**config.mk**
```make
export PLATFORM = asap7
export DESIGN_NAME = armleocpu_axi_sram_target
export DESIGN_NICKNAME = d
export VERILOG_FILES = /design/src/rtl/armleocpu_axi_sram_target_pkg.sv /design/src/rtl/armleocpu_axi_burst_addr.sv /design/src/rtl/armleocpu_axi_sram_target.sv
export SDC_FILE = /design/constraint.sdc
export NUM_CORES = 1
export LEC_CHECK = 0
export ABC_AREA = 1
export ABC_CLOCK_PERIOD_IN_PS = 380
export BUFFER_PORTS_ARGS = -buffer_cell BUFx4_ASAP7_75t_R
export CORE_MARGIN = 1.2
export CORE_UTILIZATION = 25
export CORNER = TC
export DETAILED_ROUTE_END_ITERATION = 12
export PLACE_DENSITY = 0.49
export SETUP_SLACK_MARGIN = 10.0
export SYNTH_ARGS = -nofsm -noshare
export SYNTH_HDL_FRONTEND = slang
export SYNTH_SLANG_ARGS = --single-unit
```
**constraint.sdc**
```tcl
# times in ps, capacitances in fF
create_clock -name clk -period 380 [get_ports clk]
set_input_delay 19 -clock clk [delete_from_list [all_inputs] [get_ports clk]]
set_output_delay 19 -clock clk [all_outputs]
set_load 2 [all_outputs]
```
**src/rtl/armleocpu_axi_sram_target_pkg.sv**
```systemverilog
// Shared AXI codes and FSM state encoding for the AXI SRAM target.
//
// Contents:
//   BURST_*     AXI burst type codes (FIXED=0, INCR=1, WRAP=2)
//   RESP_*      AXI response codes (OKAY=0, SLVERR=2, DECERR=3)
//   state_t     target FSM states
//   wrap_len_ok legal WRAP burst lengths (2, 4, 8 or 16 beats)
package armleocpu_axi_sram_target_pkg;

  localparam logic [1:0] BURST_FIXED = 2'd0;
  localparam logic [1:0] BURST_INCR  = 2'd1;
  localparam logic [1:0] BURST_WRAP  = 2'd2;

  localparam logic [1:0] RESP_OKAY   = 2'd0;
  localparam logic [1:0] RESP_SLVERR = 2'd2;
  localparam logic [1:0] RESP_DECERR = 2'd3;

  typedef enum logic [2:0] {
    ST_IDLE,
    ST_WRITE,
    ST_WRITE_RESP,
    ST_READ_ISSUE,
    ST_READ_DATA
  } state_t;

  // AXI len field encodes beats-1, so legal wrap lengths are 1, 3, 7, 15.
  function automatic logic wrap_len_ok(input logic [7:0] len);
    return (len == 8'd1) || (len == 8'd3) || (len == 8'd7) || (len == 8'd15);
  endfunction

endpackage

```
**src/rtl/armleocpu_axi_burst_addr.sv**
```systemverilog
// Combinational AXI beat address generator.
//
// Ports:
//   addr      in   current beat byte address
//   len       in   AXI burst length (beats-1)
//   size      in   AXI beat size (log2 bytes)
//   burst     in   AXI burst type
//   next_addr out  byte address of the following beat
//   wrap_err  out  WRAP burst with an illegal length
module armleocpu_axi_burst_addr
  import armleocpu_axi_sram_target_pkg::*;
#(
  parameter int ADDR_WIDTH = 32
) (
  input  logic [ADDR_WIDTH-1:0] addr,
  input  logic [7:0]            len,
  input  logic [2:0]            size,
  input  logic [1:0]            burst,
  output logic [ADDR_WIDTH-1:0] next_addr,
  output logic                  wrap_err
);

  logic [ADDR_WIDTH-1:0] step;
  logic [ADDR_WIDTH-1:0] incr_addr;
  logic [ADDR_WIDTH-1:0] wrap_mask;

  always_comb begin
    step      = ADDR_WIDTH'(1) << size;
    incr_addr = addr + step;
    // Wrap window is (len+1)<<size bytes; low bits roll over inside it.
    wrap_mask = ((ADDR_WIDTH'(len) + ADDR_WIDTH'(1)) << size) - ADDR_WIDTH'(1);
    wrap_err  = (burst == BURST_WRAP) && !wrap_len_ok(len);
    case (burst)
      BURST_FIXED: next_addr = addr;
      BURST_WRAP:  next_addr = wrap_err ? incr_addr
                                        : ((addr & ~wrap_mask) | (incr_addr & wrap_mask));
      default:     next_addr = incr_addr;
    endcase
  end

endmodule

```
**src/rtl/armleocpu_axi_sram_target.sv**
```systemverilog
// AXI4 target in front of a single-port synchronous SRAM (1-cycle read latency).
// One outstanding burst; AW/AR arbitrated round-robin; out-of-window beats
// answer DECERR, illegal WRAP lengths answer SLVERR, neither touches memory.
//
// Ports:
//   clk, rst_n             clock, synchronous active-low reset
//   axi_aw* / axi_w*       write address / write data (client side)
//   axi_b*                 write response
//   axi_ar* / axi_r*       read address / read data
//   mem_cs, mem_we         SRAM strobe and write enable (we qualified by cs)
//   mem_addr               SRAM word address
//   mem_wdata, mem_wstrb   SRAM write data and byte enables
//   mem_rdata              SRAM read data, valid the cycle after a read strobe
module armleocpu_axi_sram_target
  import armleocpu_axi_sram_target_pkg::*;
#(
  parameter int                    ADDR_WIDTH = 32,
  parameter int                    DATA_WIDTH = 32,
  parameter int                    ID_WIDTH   = 4,
  parameter int                    DEPTH      = 1024,
  parameter logic [ADDR_WIDTH-1:0] BASE_ADDR  = '0
) (
  input  logic                      clk,
  input  logic                      rst_n,

  input  logic                      axi_awvalid,
  output logic                      axi_awready,
  input  logic [ADDR_WIDTH-1:0]     axi_awaddr,
  input  logic [7:0]                axi_awlen,
  input  logic [2:0]                axi_awsize,
  input  logic [1:0]                axi_awburst,
  input  logic                      axi_awlock,
  input  logic [ID_WIDTH-1:0]       axi_awid,
  input  logic [2:0]                axi_awprot,

  input  logic                      axi_wvalid,
  output logic                      axi_wready,
  input  logic [DATA_WIDTH-1:0]     axi_wdata,
  input  logic [DATA_WIDTH/8-1:0]   axi_wstrb,
  input  logic                      axi_wlast,

  output logic                      axi_bvalid,
  input  logic                      axi_bready,
  output logic [1:0]                axi_bresp,
  output logic [ID_WIDTH-1:0]       axi_bid,

  input  logic                      axi_arvalid,
  output logic                      axi_arready,
  input  logic [ADDR_WIDTH-1:0]     axi_araddr,
  input  logic [7:0]                axi_arlen,
  input  logic [2:0]                axi_arsize,
  input  logic [1:0]                axi_arburst,
  input  logic                      axi_arlock,
  input  logic [ID_WIDTH-1:0]       axi_arid,
  input  logic [2:0]                axi_arprot,

  output logic                      axi_rvalid,
  input  logic                      axi_rready,
  output logic [1:0]                axi_rresp,
  output logic                      axi_rlast,
  output logic [DATA_WIDTH-1:0]     axi_rdata,
  output logic [ID_WIDTH-1:0]       axi_rid,

  output logic                      mem_cs,
  output logic                      mem_we,
  output logic [$clog2(DEPTH)-1:0]  mem_addr,
  output logic [DATA_WIDTH-1:0]     mem_wdata,
  output logic [DATA_WIDTH/8-1:0]   mem_wstrb,
  input  logic [DATA_WIDTH-1:0]     mem_rdata
);

  localparam int                  STRB_W    = DATA_WIDTH / 8;
  localparam int                  MEM_AW    = $clog2(DEPTH);
  localparam int                  OFF_W     = $clog2(STRB_W);
  localparam logic [ADDR_WIDTH:0] WIN_BYTES = (ADDR_WIDTH+1)'(DEPTH * STRB_W);

  state_t                state_q, state_d;
  logic                  last_was_write;
  logic [ID_WIDTH-1:0]   id_q;
  logic [7:0]            len_q;
  logic [2:0]            size_q;
  logic [1:0]            burst_q;
  logic [ADDR_WIDTH-1:0] addr_q;
  logic [7:0]            cnt_q;
  logic                  decerr_seen;
  logic                  rd_first;
  logic [DATA_WIDTH-1:0] rdata_q;

  logic                  grant_w, grant_r;
  logic [ADDR_WIDTH-1:0] next_addr;
  logic                  wrap_err;
  logic [ADDR_WIDTH-1:0] offset;
  logic                  in_range;
  logic                  beat_ok;
  logic [1:0]            beat_resp;
  logic                  beat_last;
  logic [DATA_WIDTH-1:0] rdata_fwd;

  logic unused_inputs;
  assign unused_inputs = ^{axi_awlock, axi_awprot, axi_arlock, axi_arprot, axi_wlast};

  armleocpu_axi_burst_addr #(
    .ADDR_WIDTH (ADDR_WIDTH)
  ) u_burst_addr (
    .addr      (addr_q),
    .len       (len_q),
    .size      (size_q),
    .burst     (burst_q),
    .next_addr (next_addr),
    .wrap_err  (wrap_err)
  );

  // Per-beat window decode on the current beat address.
  assign offset    = addr_q - BASE_ADDR;
  assign in_range  = (addr_q >= BASE_ADDR) && ({1'b0, offset} < WIN_BYTES);
  assign beat_ok   = in_range && !wrap_err;
  assign beat_resp = wrap_err ? RESP_SLVERR : (in_range ? RESP_OKAY : RESP_DECERR);
  assign beat_last = (cnt_q == len_q);

  // mem_rdata is the SRAM's own output register, so it is forwarded on the
  // first data cycle and held in rdata_q for any backpressure cycles after.
  assign rdata_fwd = (axi_rresp == RESP_OKAY) ? mem_rdata : '0;
  assign axi_rdata = rd_first ? rdata_fwd : rdata_q;

  always_comb begin
    grant_w     = axi_awvalid && (!axi_arvalid || !last_was_write);
    grant_r     = axi_arvalid && !grant_w;
    state_d     = state_q;
    axi_awready = 1'b0;
    axi_arready = 1'b0;
    axi_wready  = 1'b0;
    mem_cs      = 1'b0;
    mem_we      = 1'b0;
    mem_addr    = '0;
    mem_wdata   = '0;
    mem_wstrb   = '0;
    // While reset is held nothing is granted and the SRAM is never strobed.
    if (rst_n) begin
      case (state_q)
        ST_IDLE: begin
          axi_awready = grant_w;
          axi_arready = grant_r;
          if (grant_w)      state_d = ST_WRITE;
          else if (grant_r) state_d = ST_READ_ISSUE;
        end
        ST_WRITE: begin
          axi_wready = 1'b1;
          if (axi_wvalid) begin
            if (beat_ok) begin
              mem_cs    = 1'b1;
              mem_we    = 1'b1;
              mem_addr  = offset[OFF_W +: MEM_AW];
              mem_wdata = axi_wdata;
              mem_wstrb = axi_wstrb;
            end
            // Completion is counted; wlast is not trusted.
            if (beat_last) state_d = ST_WRITE_RESP;
          end
        end
        ST_WRITE_RESP: begin
          if (axi_bready) state_d = ST_IDLE;
        end
        ST_READ_ISSUE: begin
          if (beat_ok) begin
            mem_cs   = 1'b1;
            mem_addr = offset[OFF_W +: MEM_AW];
          end
          state_d = ST_READ_DATA;
        end
        ST_READ_DATA: begin
          if (axi_rready) state_d = axi_rlast ? ST_IDLE : ST_READ_ISSUE;
        end
        default: state_d = ST_IDLE;
      endcase
    end
  end

  always_ff @(posedge clk) begin
    if (!rst_n) state_q <= ST_IDLE;
    else        state_q <= state_d;
  end

  always_ff @(posedge clk) begin
    if (!rst_n) begin
      last_was_write <= 1'b0;
      id_q           <= '0;
      len_q          <= '0;
      size_q         <= '0;
      burst_q        <= '0;
      addr_q         <= '0;
      cnt_q          <= '0;
      decerr_seen    <= 1'b0;
      rd_first       <= 1'b0;
      rdata_q        <= '0;
      axi_bvalid     <= 1'b0;
      axi_bresp      <= RESP_OKAY;
      axi_bid        <= '0;
      axi_rvalid     <= 1'b0;
      axi_rresp      <= RESP_OKAY;
      axi_rlast      <= 1'b0;
      axi_rid        <= '0;
    end else begin
      case (state_q)
        ST_IDLE: begin
          cnt_q       <= '0;
          decerr_seen <= 1'b0;
          if (grant_w) begin
            last_was_write <= 1'b1;
            id_q           <= axi_awid;
            len_q          <= axi_awlen;
            size_q         <= axi_awsize;
            burst_q        <= axi_awburst;
            addr_q         <= axi_awaddr;
          end else if (grant_r) begin
            last_was_write <= 1'b0;
            id_q           <= axi_arid;
            len_q          <= axi_arlen;
            size_q         <= axi_arsize;
            burst_q        <= axi_arburst;
            addr_q         <= axi_araddr;
          end
        end
        ST_WRITE: begin
          if (axi_wvalid) begin
            if (!in_range) decerr_seen <= 1'b1;
            if (beat_last) begin
              axi_bvalid <= 1'b1;
              axi_bid    <= id_q;
              axi_bresp  <= wrap_err ? RESP_SLVERR
                          : ((decerr_seen || !in_range) ? RESP_DECERR : RESP_OKAY);
            end else begin
              cnt_q  <= cnt_q + 8'd1;
              addr_q <= next_addr;
            end
          end
        end
        ST_WRITE_RESP: begin
          if (axi_bready) axi_bvalid <= 1'b0;
        end
        ST_READ_ISSUE: begin
          axi_rvalid <= 1'b1;
          axi_rid    <= id_q;
          axi_rresp  <= beat_resp;
          axi_rlast  <= beat_last;
          rd_first   <= 1'b1;
        end
        ST_READ_DATA: begin
          rd_first <= 1'b0;
          if (rd_first) rdata_q <= rdata_fwd;
          if (axi_rready) begin
            axi_rvalid <= 1'b0;
            if (!axi_rlast) begin
              cnt_q  <= cnt_q + 8'd1;
              addr_q <= next_addr;
            end
          end
        end
        default: ;
      endcase
    end
  end

endmodule

```
# After elaboration in Yosys (flattened, before gate mapping)
# Cells that the tools add are included.
# Widths: inputs -> output; s select.
# totals
regBits	110
inputBits	182
out_inout_bits	98
# op_classes
n_addsub	4
magnitude_cmp	1
n_eq_ne	18
n_shift	2
n_mux	72
n_bitwise	4
reduce_logical	31
# ops
op	n
$mux 32	13
$pmux 32 s3	1
$and 32x32->32	2
$pmux 32 s2	1
$mux 8	6
$add 32x32->32	1
$lt 32x13->1 const B	1
$not 32->32	1
$or 32x32->32	1
$shl 1x3->32 const A	1
$shl 32x3->32	1
$sub 32x1->32 const B	1
$mux 10	3
$mux 3	8
$mux 4	6
$pmux 8 s3	1
$pmux 10 s2	1
$mux 1	19
$pmux 3 s5	1
$mux 2	7
$ne 2x2->1 const B	7
$pmux 1 s2	5
$reduce_and 5->1	2
$add 8x1->9 const B	1
22 further kinds	41

# Depth between registers and ports, before layout
# Gate-level depths: netlist of run 1.
# depth
ltp_word	12
ltp_mapped	16
ltp_nobuf	15

# By module
# Synthesis of run 1 repeated with hierarchy kept, for this count alone.
# hier_totals
cells_unflattened	1436
area_unflattened_um2	158.820
# modules_own_cells
mod	instances	cells_per_inst	area_each_um2
armleocpu_axi_sram_target	1	936	108.738
armleocpu_axi_burst_addr	1	500	50.082

# Least setup slack after synthesis of run 1
# OpenSTA, ideal clock, no wires.
# synth_timing
path_kind	register to register
startpoint	reg size_q[0]
endpoint	reg addr_q[17]
setup_ps	20.6
t_arrival_ps	354.0
required_ps	359.4
setup_slack_ps	5.4
path_stages_with_launch	14
period_less_slack_ps	374.6
cell_sequence	DFFHQNx1 BUFx12f OR4x2 AND2x4 INVx2 NOR2x2 AND2x4 NAND2x2 AOI21x1 NAND2x2 NOR2x2 AOI21x1 OAI21x1 AOI21x1
# synth_via
elab_chain_cells	10
elab_cells_between_ends	15
cone_classes	add/sub (2); shift (2); mux (7); bitwise (4)
# synth_lines
item	line_no	rtl
start: declaration	armleocpu_axi_sram_target.sv:81	logic [2:0] size_q;
start signal: assignment	armleocpu_axi_sram_target.sv:211	size_q <= axi_awsize;
start signal: assignment	armleocpu_axi_sram_target.sv:218	size_q <= axi_arsize;
$shl 32x3->32	armleocpu_axi_burst_addr.sv:31	wrap_mask = ((ADDR_WIDTH'(len) + ADDR_WIDTH'(1)) << size) - ADDR_WIDTH'(1);
$sub 32x1->32	armleocpu_axi_burst_addr.sv:31	
$not 32->32	armleocpu_axi_burst_addr.sv:36	: ((addr & ~wrap_mask) | (incr_addr & wrap_mask));
$and 32x32->32	armleocpu_axi_burst_addr.sv:36	
$or 32x32->32	armleocpu_axi_burst_addr.sv:36	
$mux 32	armleocpu_axi_burst_addr.sv:35	BURST_WRAP: next_addr = wrap_err ? incr_addr
$pmux 32 s2 *	armleocpu_axi_burst_addr.sv:33	case (burst)
$mux 32, on equally long branches	armleocpu_axi_sram_target.sv:252, armleocpu_axi_sram_target.sv:226	
$mux 32, on equally long branches	armleocpu_axi_sram_target.sv:250, armleocpu_axi_sram_target.sv:224	
$pmux 32 s3 *	armleocpu_axi_sram_target.sv:203	case (state_q)
end signal: assignment	armleocpu_axi_sram_target.sv:213	addr_q <= axi_awaddr;
end signal: assignment	armleocpu_axi_sram_target.sv:220	addr_q <= axi_araddr;
end signal: assignment	armleocpu_axi_sram_target.sv:254	addr_q <= next_addr;
end: declaration	armleocpu_axi_sram_target.sv:83	logic [ADDR_WIDTH-1:0] addr_q;
# Every way passes the cells marked *; elsewhere a longest branch is shown, timed or not. The select of a mux whose other input is x is not followed.
# A chain may end at the register's enable or synchronous reset.

# Final worst setup path of run 1
# layout_timing
startpoint	reg len_q[1]
endpoint	out mem_addr[7]
# layout_via
elab_chain_cells	12
elab_cells_between_ends	15
cone_classes	eq/ne (4); mux (4); reduce/logical (7)
# layout_lines
item	line_no	rtl
start: declaration	armleocpu_axi_sram_target.sv:80	logic [7:0] len_q;
start signal: assignment	armleocpu_axi_sram_target.sv:210	len_q <= axi_awlen;
start signal: assignment	armleocpu_axi_sram_target.sv:217	len_q <= axi_arlen;
$eq 8x1->1 or $eq 8x2->1 (tied branches)	armleocpu_axi_sram_target_pkg.sv:28	return (len == 8'd1) || (len == 8'd3) || (len == 8'd7) || (len == 8'd15);
$logic_or 1x1->1 (2 in series)	armleocpu_axi_sram_target_pkg.sv:28	
$logic_or 1x1->1 *	armleocpu_axi_sram_target_pkg.sv:28	
$logic_not 1->1 *	armleocpu_axi_burst_addr.sv:32	wrap_err = (burst == BURST_WRAP) && !wrap_len_ok(len);
$logic_and 1x1->1 *	armleocpu_axi_burst_addr.sv:32	
$logic_not 1->1 *	armleocpu_axi_sram_target.sv:116	assign beat_ok = in_range && !wrap_err;
$logic_and 1x1->1 *	armleocpu_axi_sram_target.sv:116	
$mux 10 *	armleocpu_axi_sram_target.sv:149, armleocpu_axi_sram_target.sv:164	
$mux 10	armleocpu_axi_sram_target.sv:148	if (axi_wvalid) begin
$pmux 10 s2 *	armleocpu_axi_sram_target.sv:139	case (state_q)
$mux 10 *	armleocpu_axi_sram_target.sv:138	if (rst_n) begin
end: declaration	armleocpu_axi_sram_target.sv:66	output logic [$clog2(DEPTH)-1:0] mem_addr,
# Every way passes the cells marked *; elsewhere a longest branch is shown, timed or not.

==> results by group, run 1 <==
Final layout
  – Area growth from synthesis to layout: 33.7%
  – Antenna cells: 0
  – Nets: 1681
  – Post-Layout Inst Area: 173 um^2
  – Commonest cells after routing, fill and taps aside: BUFx4, INVx1, AO21x1
  – Final Core Density: 0.340
  – Commonest non-fill, non-tap cell in the layout: BUFx4
  – Share of layout cells above drive strength 1: 0.493

Run
  – # Max-Cap Violations: 0

STA
  – Fmax: 2530 MHz
  – Least-Margin Pin Slew: roughly 140 ps
  – Final setup fails: 50
  – Final period util: 1.04
  – Relative slew slack: 0.562
  – Setup TNS: -581 ps
  – Minimum clock period: 396 ps
  – Clock Skew: 4.56 ps
  – Final hold slack: around 5.3 ps
  – Unrepaired setup endpoints after global routing: yes
  – Slew Viols, Final: 0
  – Final Hold Viols: 0
  – Worst setup margin: -15.6 ps

Worst setup path
  – CP Max Fanout: 6
  – CP endpoint kind: output pin
  – CP max stage delay: 62 ps
  – Setup crit start kind: flip-flop
  – CP dominant cell by count: BUFx6f
  – R2R cell count: 16
  – Crit path from: len_q[1]
  – Slowest CP cell: DFFHQNx2
  – Worst Path Required: about 360 ps
  – Critical path type: flip-flop to output pin
  – Reg2reg start: len_q[0]
  – Reg-to-reg endpoint: addr_q[6]
  – WP data arrival: 377 ps
  – R2R Setup Slk: -2 ps
  – Worst path cell trace: BUFx6f -> NOR2x1 -> AO21x1 -> NAND2x1 -> INVx1 -> OR3x1 -> AND2x2 -> AND3x2 -> INVx3 -> AND2x6 -> NOR2x2 -> BUFx6f
  – Critical Path Sink: mem_addr[7]

Floorplanning
  – CORE AREA: 508 um^2
  – Die area: 633 um^2
  – Die height: 25.2 um
  – Die X: 25.2 um
  – Row count: 83
  – Boundary Pins: 280
  – Starting Density: 0.255

Global route
  – First-pass GRT wire length: between 5 and 6 mm
  – Gr usage total: 0.0713
  – Number of global-route vias before repair: 10.5k
  – GRT Residual Overflow: 0
  – Largest net degree at the start of global routing: 64

Clock network
  – Root Buffer: BUFx8
  – Clock buffer depth: 2
  – Worst-skew pair later-pin latency: 61 ps
  – H-tree levels: 3
  – Clock Sinks: 110
  – Clk pin slew, worst setup/hold paths: 22 ps
  – Total CTS buffers: 9
  – CTS tree: built

Outcome
  – Failing checks: setup timing
  – Status: finished, violations left

Pwr
  – LEAKAGE: 180 nW
  – Pwr dens: ~15000 nW/um^2
  – Max VDD drop: 3.63 mV

Logic synthesis
  – Adder-Cell Fraction of Synth Area: 0.00101
  – Fraction of registers with async set/reset: 0
  – Cells after Synth: 1164
  – Seq cells post-synth: 110
  – Xor and xnor area share after synthesis: 0.0310
  – Yosys cell types: 44
  – Synth Flop Type: DFFHQNx1
  – Combinational family with the most area after synthesis: compound AO/OA/AOI/OAI gates
  – Compound-Gate Fraction of Synth Area: 0.341
  – Simple-gate share of the synthesized area: 0.273
  – Post-synthesis cell area: 129 um^2
  – Yosys Warn Count: 1
  – Syn_area_per_cell: 0.111 um^2
  – Post-synthesis sequential area ratio: 0.248
  – Syn Nets: approximately 1.3k

Placed design
  – Placed Area: 163 um^2
  – Buffers on Ports: 270
  – Pre-CTS setup slack: 2.04 ps
  – HPWL after detailed placement: 2.96 mm
  – GPL Wtd Cong: approximately 0.58

Routing
  – Avg Vias per Cell: 6.78
  – DRT Wirelength: around 3.8 mm
  – 1st-iter DRT viols: 187
  – Highest Signal Layer: M5
  – WL M4: 379 um
  – Residual DRC: 0
  – M2 WL: 1.70 mm
  – Drt wl/cell: 2.29 um
  – Vias: 11.3k
  – M3 WL post-DR: 1.64 mm
  – Pre-antenna DRT Iters: 4
  – Routed Antenna Nets: 0

Hold path
  – HP Class: input pin to flip-flop
  – Hold path startpoint: axi_awaddr[26]
## power breakdown
| group | total (mW) | switching [mW] | internal [mW] |
|---|---|---|---|
| clock network | 0.281 | 0.134 | 0.147 |
| logic | 1.67 | 0.866 | 0.805 |
| registers | 0.566 | 0.0720 | 0.494 |
| total | 2.52 | 1.07 | 1.45 |
## stage by stage
step           instances  total power [mW]
2_1_floorplan       1164              1.79
5_1_grt             1670              2.63
3_3_place_gp        1601              2.09
3_5_place_dp        1601              2.09
4_1_cts             1653              2.48
6_report            1670              2.52
## timing repair
item                                   in CTS  in global routing
hold buffers                                3                  0
pin swaps                                  54                 65
gates cloned                                0                  1
resized for setup                          25                 34
setup buffers                              33                 16
endpoints found under the hold margin       2                  0
setup endpoints to repair                  61                 74
## cells in the mapped netlist, types with 24 or more instances
master | number | area, um^2
OA211x2 | 58 | 6.77
AOI21x1 | 81 | 9.45
AO21x1 | 131 | 11.5
DFFHQNx1 | 110 | 32.1
BUFx2 | 64 | 4.67
XOR2x2 | 24 | 3.85
AND2x2 | 74 | 6.47
OAI21x1 | 45 | 5.25
NAND2x1 | 84 | 7.35
INVx1 | 150 | 6.56
AND3x1 | 59 | 5.16
OA21x2 | 90 | 9.19
NOR2x1 | 87 | 7.61
## layer usage
layer / track usage / vias up
M5: 0.0164 / 0
M6: 0 / 0
M2: 0.177 / 6087
M4: 0.0291 / 99
M7: 0 / -
M1: - / 4560
M3: 0.127 / 576
## cell type report
class                           instances  area [um^2]
Clock inverter                          3        0.554
Fill cell                            2521          335
Timing Repair Buffer                  399         39.8
Sequential cell                       110         32.1
Multi-Input combinational cell        819         85.5
Clock buffer                           13         2.64
Inverter                              160         7.44
Tap cell                              166         4.84
## cell families after synthesis
kind of cell    Yosys count
buf+inv                 236
fa+ha+maj                 1
flops                   110
xor+xnor                 25
compound gates          417
simple gates            375
## worst max-delay path: cells and delay by family (launching register included)
| family | cells | cell delay [ps] |
|---|---|---|
| simple gates | 7 | 154 |
| compound gates | 1 | 25 |
| buf+inv | 4 | 64 |
| flops | 1 | 62 |
## sequential cells by signal, summed over array words and instances (netlist names)
signal,flops
burst_q,2
axi_bid,4
decerr_seen,1
axi_rid,4
axi_bresp,2
rdata_q,32
cnt_q,8
axi_bvalid,1
id_q,4
size_q,3
last_was_write,1
addr_q,32
len_q,8
axi_rresp,2
axi_rvalid,1
rd_first,1
axi_rlast,1
state_q,3
## worst min path at each step
stage | cells after the start | end
5_1_grt | 4 | addr_q[26]
6_report | 4 | addr_q[26]
3_5_place_dp | 3 | addr_q[26]
2_1_floorplan | 2 | addr_q[26]
4_1_cts | 3 | decerr_seen
3_3_place_gp | 3 | addr_q[26]
Power figures use the tool's default switching activity.
==> run 2: changes to the inputs <==
- SETUP_SLACK_MARGIN: 10.0 -> default
- SKIP_LAST_GASP: default -> 1
- SLEW_MARGIN: default -> 15
==> results by group, run 2 (same netlist as run 1, synthesis figures left out) <==
Worst setup path
  – WP data arrival: 371 ps (was 377 ps)
  – R2R Setup Slk: -5 ps (was -2 ps)
  – Reg-to-reg endpoint: addr_q[6] (unchanged)
  – Worst Path Required: 361 ps (about the same)
  – R2R cell count: 16 (unchanged)
  – Reg2reg start: len_q[0] (unchanged)
  – Critical path type: flip-flop to output pin (unchanged)
  – Setup crit start kind: flip-flop (unchanged)
  – CP Max Fanout: 37 (was 6)
  – CP endpoint kind: output pin (unchanged)

Clock network
  – H-tree levels: 3 (unchanged)
  – Clock buffer depth: 2 (unchanged)
  – Clk pin slew, worst setup/hold paths: 26 ps (was 22 ps)
  – CTS tree: built (unchanged)
  – Total CTS buffers: 9 (unchanged)
  – Root Buffer: BUFx8 (unchanged)
  – Worst-skew pair later-pin latency: 63 ps (was 61 ps)
  – Clock Sinks: 110 (unchanged)

STA
  – Clock Skew: 6.86 ps (was 4.56 ps)
  – Worst setup margin: -10.0 ps (was -15.6 ps)
  – Final period util: 1.03 (was 1.04)
  – Relative slew slack: 0.471 (was 0.562)
  – Unrepaired setup endpoints after global routing: yes (unchanged)
  – Fmax: 2560 MHz (was 2530 MHz)
  – Minimum clock period: 390 ps (was 396 ps)
  – Final hold slack: 4.91 ps (was 5.26 ps)
  – Least-Margin Pin Slew: 169 ps (was 140 ps)
  – Setup TNS: -341 ps (was -581 ps)
  – Final setup fails: 48 (was 50)
  – Final Hold Viols: 0 (unchanged)
  – Slew Viols, Final: 0 (unchanged)

Placed design
  – HPWL after detailed placement: 2.95 mm (was 2.96 mm)
  – Placed Area: 162 um^2 (was 163 um^2)
  – Buffers on Ports: 270 (unchanged)
  – GPL Wtd Cong: 0.586 (was 0.575)

Hold path
  – HP Class: input pin to flip-flop (unchanged)
  – Hold path startpoint: rst_n (was axi_awaddr[26])
  – Hold depth: 2 (was 4)
  – Worst hold endpoint: decerr_seen (was addr_q[26])

Floorplanning
  – Die height: 25.2 um (unchanged)
  – Starting Density: 0.255 (unchanged)
  – Row count: 83 (unchanged)
  – Die area: 633 um^2 (unchanged)
  – Boundary Pins: 280 (unchanged)
  – Die X: 25.2 um (unchanged)
  – CORE AREA: 508 um^2 (unchanged)

Final layout
  – Final Core Density: 0.336 (was 0.340)
  – Antenna cells: 0 (unchanged)
  – Area growth from synthesis to layout: 32.1% (was 33.7%)
  – Nets: 1659 (was 1681)
  – Biggest regs: addr_q (32), rdata_q (32) (unchanged)
  – Commonest cells after routing, fill and taps aside: BUFx4, INVx1, AO21x1 (unchanged)
  – Post-Layout Inst Area: 171 um^2 (was 173 um^2)
  – Fillers: 2445 (was 2521)
  – Commonest non-fill, non-tap cell in the layout: BUFx4 (unchanged)
  – Share of layout cells above drive strength 1: 0.472 (was 0.493)

Routing
  – Vias: 11.1k (was 11.3k)
  – Pre-antenna DRT Iters: 4 (unchanged)
  – Routed Antenna Nets: 0 (unchanged)
  – Avg Vias per Cell: 6.73 (was 6.78)
  – Residual DRC: 0 (unchanged)
  – 1st-iter DRT viols: 196 (was 187)
  – Drt wl/cell: 2.31 um (was 2.29 um)
  – DRT Wirelength: 3.81 mm (was 3.82 mm)

Global route
  – GRT Residual Overflow: 0 (unchanged)
  – Largest net degree at the start of global routing: 67 (was 64)
  – Number of global-route vias before repair: 10.1k (was 10.5k)
  – First-pass GRT wire length: 5.74 mm (was 5.80 mm)
  – Gr usage total: 0.0711 (was 0.0713)

Run
  – # Max-Cap Violations: 0 (unchanged)

Pwr
  – Design Power: 2.40 mW (was 2.52 mW)
  – LEAKAGE: 176 nW (was 180 nW)
  – Max VDD drop: 4.58 mV (was 3.63 mV)
  – Pwr dens: 14000 nW/um^2 (was 14600 nW/um^2)

Outcome
  – Status: finished, violations left (unchanged)
  – Failing checks: setup timing (unchanged)
[run 2: cell count changes in the layout (fill, tap and decap cells not counted), moves of 5 or more]
cell	before	now
AND2x2	71	63
AND2x4	6	14
BUFx3	111	89
BUFx4f	8	1
INVx1	139	144
NAND2x1	79	84
NAND2x2	14	9
NOR2x1	71	77
NOR2x2	21	15
[run 2: metrics by stage]
stage               worst slack, ps  std cells
floorplan                      5.42       1164
global placement               6.17       1596
detailed placement             5.58       1596
CTS                           -12.9       1632
global route                  -30.7       1648
finish                        -10.0       1648
[run 2: worst max-delay path by stage]
stage / end / cells after the start / from
after floorplan: addr_q[17] / 13 / size_q[0]
after global placement: addr_q[8] / 15 / len_q[0]
after detailed placement: addr_q[8] / 15 / len_q[0]
after CTS: mem_addr[1] / 12 / len_q[1]
after global routing: mem_wdata[22] / 11 / len_q[1]
final: mem_wdata[22] / 11 / len_q[1]
[run 2: cell type report]
cell class                 count  area [um^2]  share of cell area
multi-input combinational    819         85.3               0.499
timing repair buffer         377         37.8               0.221
sequential                   110         32.1               0.188
inverter                     160         7.35              0.0430
tap                          166         4.84              0.0283
clock inverter                 7         1.85              0.0108
clock buffer                   9         1.57             0.00921
[run 2: timing repair]
action / in CTS / in global routing
resized for setup: 17 / 24
endpoints found under the hold margin: 3 / 0
endpoints found under the setup margin: 48 / 75
gates cloned: 1 / 0
hold buffers: 4 / 0
setup buffers: 17 / 16
pin swaps: 5 / 46
[run 2: worst max-delay path, stage by stage (launching register included)]
cell,delay (ps)
DFFHQNx1,57
BUFx3,22
NOR2x1,10
AO21x1,25
NAND2x1,16
INVx1,10
OR3x1,31
AND2x2,25
AND3x2,22
BUFx10,31
AND2x2,28
BUFx4,27
[run 2: power breakdown]
part	total, mW	leakage (nW)	internal (mW)	switching (mW)
registers	0.554	24.6	0.493	0.0614
clock network	0.242	3.26	0.0959	0.146
logic	1.60	148	0.752	0.852
[run 2: layer usage]
layer | routed length [um] | global-route usage | vias up | share of wire
M1 | - | - | 4515 | -
M2 | 1720 | 0.177 | 5934 | 0.45
M3 | 1620 | 0.126 | 546 | 0.43
M4 | 353 | 0.0285 | 93 | 0.093
M5 | 109 | 0.0164 | 2 | 0.029
M6 | 0 | 0 | 0 | 0
M7 | 0 | 0 | - | 0
==> run 3: changes to the inputs <==
- REMOVE_ABC_BUFFERS: default -> 1
==> results by group, run 3 (same netlist as run 1, synthesis figures left out) <==
Routing
  – Pre-antenna DRT Iters: 4 (unchanged)
  – Routed Antenna Nets: 0 (unchanged)
  – Vias: 11.2k (was 11.1k)
  – Avg Vias per Cell: 6.79 (was 6.73)
  – Residual DRC: 0 (unchanged)
  – Drt wl/cell: 2.34 um (was 2.31 um)
  – 1st-iter DRT viols: 146 (was 196)
  – DRT Wirelength: 3.87 mm (was 3.81 mm)

Clock network
  – Clock buffer depth: 2 (unchanged)
  – H-tree levels: 3 (unchanged)
  – Total CTS buffers: 9 (unchanged)
  – Clock Sinks: 110 (unchanged)
  – Worst-skew pair later-pin latency: 61 ps (was 63 ps)
  – Clk pin slew, worst setup/hold paths: 23 ps (was 26 ps)
  – CTS tree: built (unchanged)
  – Root Buffer: BUFx8 (unchanged)

Final layout
  – Commonest cells after routing, fill and taps aside: BUFx4, INVx1, AO21x1 (unchanged)
  – Biggest regs: addr_q (32), rdata_q (32) (unchanged)
  – Area taken by multi-input logic gates: 84.8 um^2 (was 85.3 um^2)
  – Commonest non-fill, non-tap cell in the layout: BUFx4 (unchanged)
  – Area growth from synthesis to layout: 32.0% (was 32.1%)
  – Antenna cells: 0 (unchanged)
  – Seq. cell area: 32.1 um^2 (about the same)
  – Fillers: 2550 (was 2445)
  – Share of layout cells above drive strength 1: 0.476 (was 0.472)
  – Final Instance Count excl. Fillers: 1652 (was 1648)
  – Nets: 1663 (was 1659)

Worst setup path
  – Reg2reg start: size_q[0] (was len_q[0])
  – Crit path from: len_q[1] (unchanged)
  – CP endpoint kind: output pin (unchanged)
  – Setup crit start kind: flip-flop (unchanged)
  – Reg-to-reg endpoint: addr_q[29] (was addr_q[6])
  – Worst path cell trace: BUFx3 -> NOR2x1 -> AO21x1 -> NAND2x1 -> INVx1 -> OR3x1 -> AND2x2 -> AND3x4 -> INVx2 -> AND2x4 -> BUFx12f -> NOR2x2 -> BUFx6f (was BUFx3 -> NOR2x1 -> AO21x1 -> NAND2x1 -> INVx1 -> OR3x1 -> AND2x2 -> AND3x2 -> BUFx10 -> AND2x2 -> BUFx4)
  – Critical path type: flip-flop to output pin (unchanged)
  – R2R cell count: 15 (was 16)
  – Worst Path Required: 361 ps (about the same)
  – R2R Setup Slk: -0.9 ps (was -5 ps)
  – Slowest CP cell: DFFHQNx1 (unchanged)
  – CP max stage delay: 56 ps (was 57 ps)
  – WP data arrival: 383 ps (was 371 ps)
  – Critical Path Sink: mem_addr[9] (was mem_wdata[22])
  – CP Max Fanout: 6 (was 37)

STA
  – Slew Viols, Final: 0 (unchanged)
  – Final setup fails: 48 (unchanged)
  – Minimum clock period: 402 ps (was 390 ps)
  – Least-Margin Pin Slew: 141 ps (was 169 ps)
  – Unrepaired setup endpoints after global routing: yes (unchanged)
  – Worst setup margin: -22.3 ps (was -10.0 ps)
  – Relative slew slack: 0.558 (was 0.471)
  – Fmax: 2490 MHz (was 2560 MHz)
  – Final Hold Viols: 0 (unchanged)
  – Final period util: 1.06 (was 1.03)
  – Clock Skew: 4.53 ps (was 6.86 ps)

Floorplanning
  – CORE AREA: 508 um^2 (unchanged)
  – Starting Density: 0.255 (unchanged)
  – Die area: 633 um^2 (unchanged)
  – Boundary Pins: 280 (unchanged)
  – Row count: 83 (unchanged)
  – Die X: 25.2 um (unchanged)
  – Die height: 25.2 um (unchanged)

Placed design
  – Pre-CTS setup slack: -0.216 ps (was 5.58 ps)
  – GPL Wtd Cong: 0.567 (was 0.586)
  – Cell Count Post-Placement: 1607 (was 1596)
  – Buffers on Ports: 270 (unchanged)
  – HPWL after detailed placement: 2.96 mm (was 2.95 mm)

Global route
  – GRT Residual Overflow: 0 (unchanged)
  – Largest net degree at the start of global routing: 67 (unchanged)
  – Gr usage total: 0.0733 (was 0.0711)
  – Number of global-route vias before repair: 10.5k (was 10.1k)
  – First-pass GRT wire length: 5.89 mm (was 5.74 mm)

Hold path
  – HP Class: input pin to flip-flop (unchanged)

Outcome
  – Failing checks: setup timing (unchanged)
  – Status: finished, violations left (unchanged)

Run
  – # Max-Cap Violations: 0 (unchanged)

Pwr
  – Max VDD drop: 3.76 mV (was 4.58 mV)
  – Pwr dens: 14000 nW/um^2 (about the same)
  – LEAKAGE: 179 nW (was 176 nW)
[run 3: cell count changes in the layout (fill, tap and decap cells not counted), sizes merged]
| cell | before | now |
|---|---|---|
| AND2 | 78 | 77 |
| BUF | 386 | 395 |
| CKINVDC | 5 | 0 |
| INV | 162 | 163 |
[run 3: per-layer routing]
metal  GRT usage  wire (um)  vias to the layer above
M1             -          -                     4522
M2         0.174       1650                     5961
M3         0.136       1740                      540
M4        0.0246        273                      193
M5        0.0241        200                        0
M6             0          0                        0
M7             0          0                        -
[run 3: worst min-delay path by stage]
stage / from / to / slack [ps] / depth (start not counted)
global placement: axi_araddr[26] / addr_q[26] / 54 / 3
global route: axi_wvalid / decerr_seen / 1 / 3
CTS: axi_wvalid / decerr_seen / 1 / 3
detailed placement: axi_araddr[26] / addr_q[26] / 54 / 3
floorplan: rst_n / addr_q[4] / 19 / 2
finish: axi_araddr[6] / addr_q[6] / 5 / 4
[run 3: final cells by class]
class / instances / area share
Clock inverter: 3 / 0.00171
Multi-Input combinational cell: 818 / 0.497
Inverter: 160 / 0.0431
Tap cell: 166 / 0.0283
Clock buffer: 13 / 0.0133
Timing Repair Buffer: 382 / 0.229
Sequential cell: 110 / 0.188
[run 3: repair_timing]
item	4_1_cts	5_1_grt
hold buffers	3	0
setup buffers	10	14
pin swaps	5	23
resized for setup	56	9
endpoints found under the setup margin	48	75
hold endpoints to repair	2	0
gates cloned	3	0
[run 3: worst max-delay path: cells and delay by family, from the launching register on]
kind	cells	cell delay (ps)
compound gates	1	25
buf+inv	5	81
flops	1	56
simple gates	7	147
[run 3: power by group]
group | leakage (nW) | internal [mW] | switching [mW] | total [mW]
Clock | 3.50 | 0.122 | 0.128 | 0.250
Combinational | 151 | 0.741 | 0.837 | 1.58
Sequential | 24.7 | 0.494 | 0.0645 | 0.558
Total | 179 | 1.36 | 1.03 | 2.39
[run 3: metrics by stage]
stage	power (mW)	utilization	hold WS (ps)	area (um^2)	TNS [ps]
6_report	2.39	0.336	4.74	171	-757
5_1_grt	2.50	0.336	1.19	171	-1700
4_1_cts	2.37	0.333	1.28	169	-1007
3_5_place_dp	2.10	0.321	53.7	163	-0.216
3_3_place_gp	2.10	0.321	53.5	163	0
2_1_floorplan	1.72	-	19.5	123	-7876
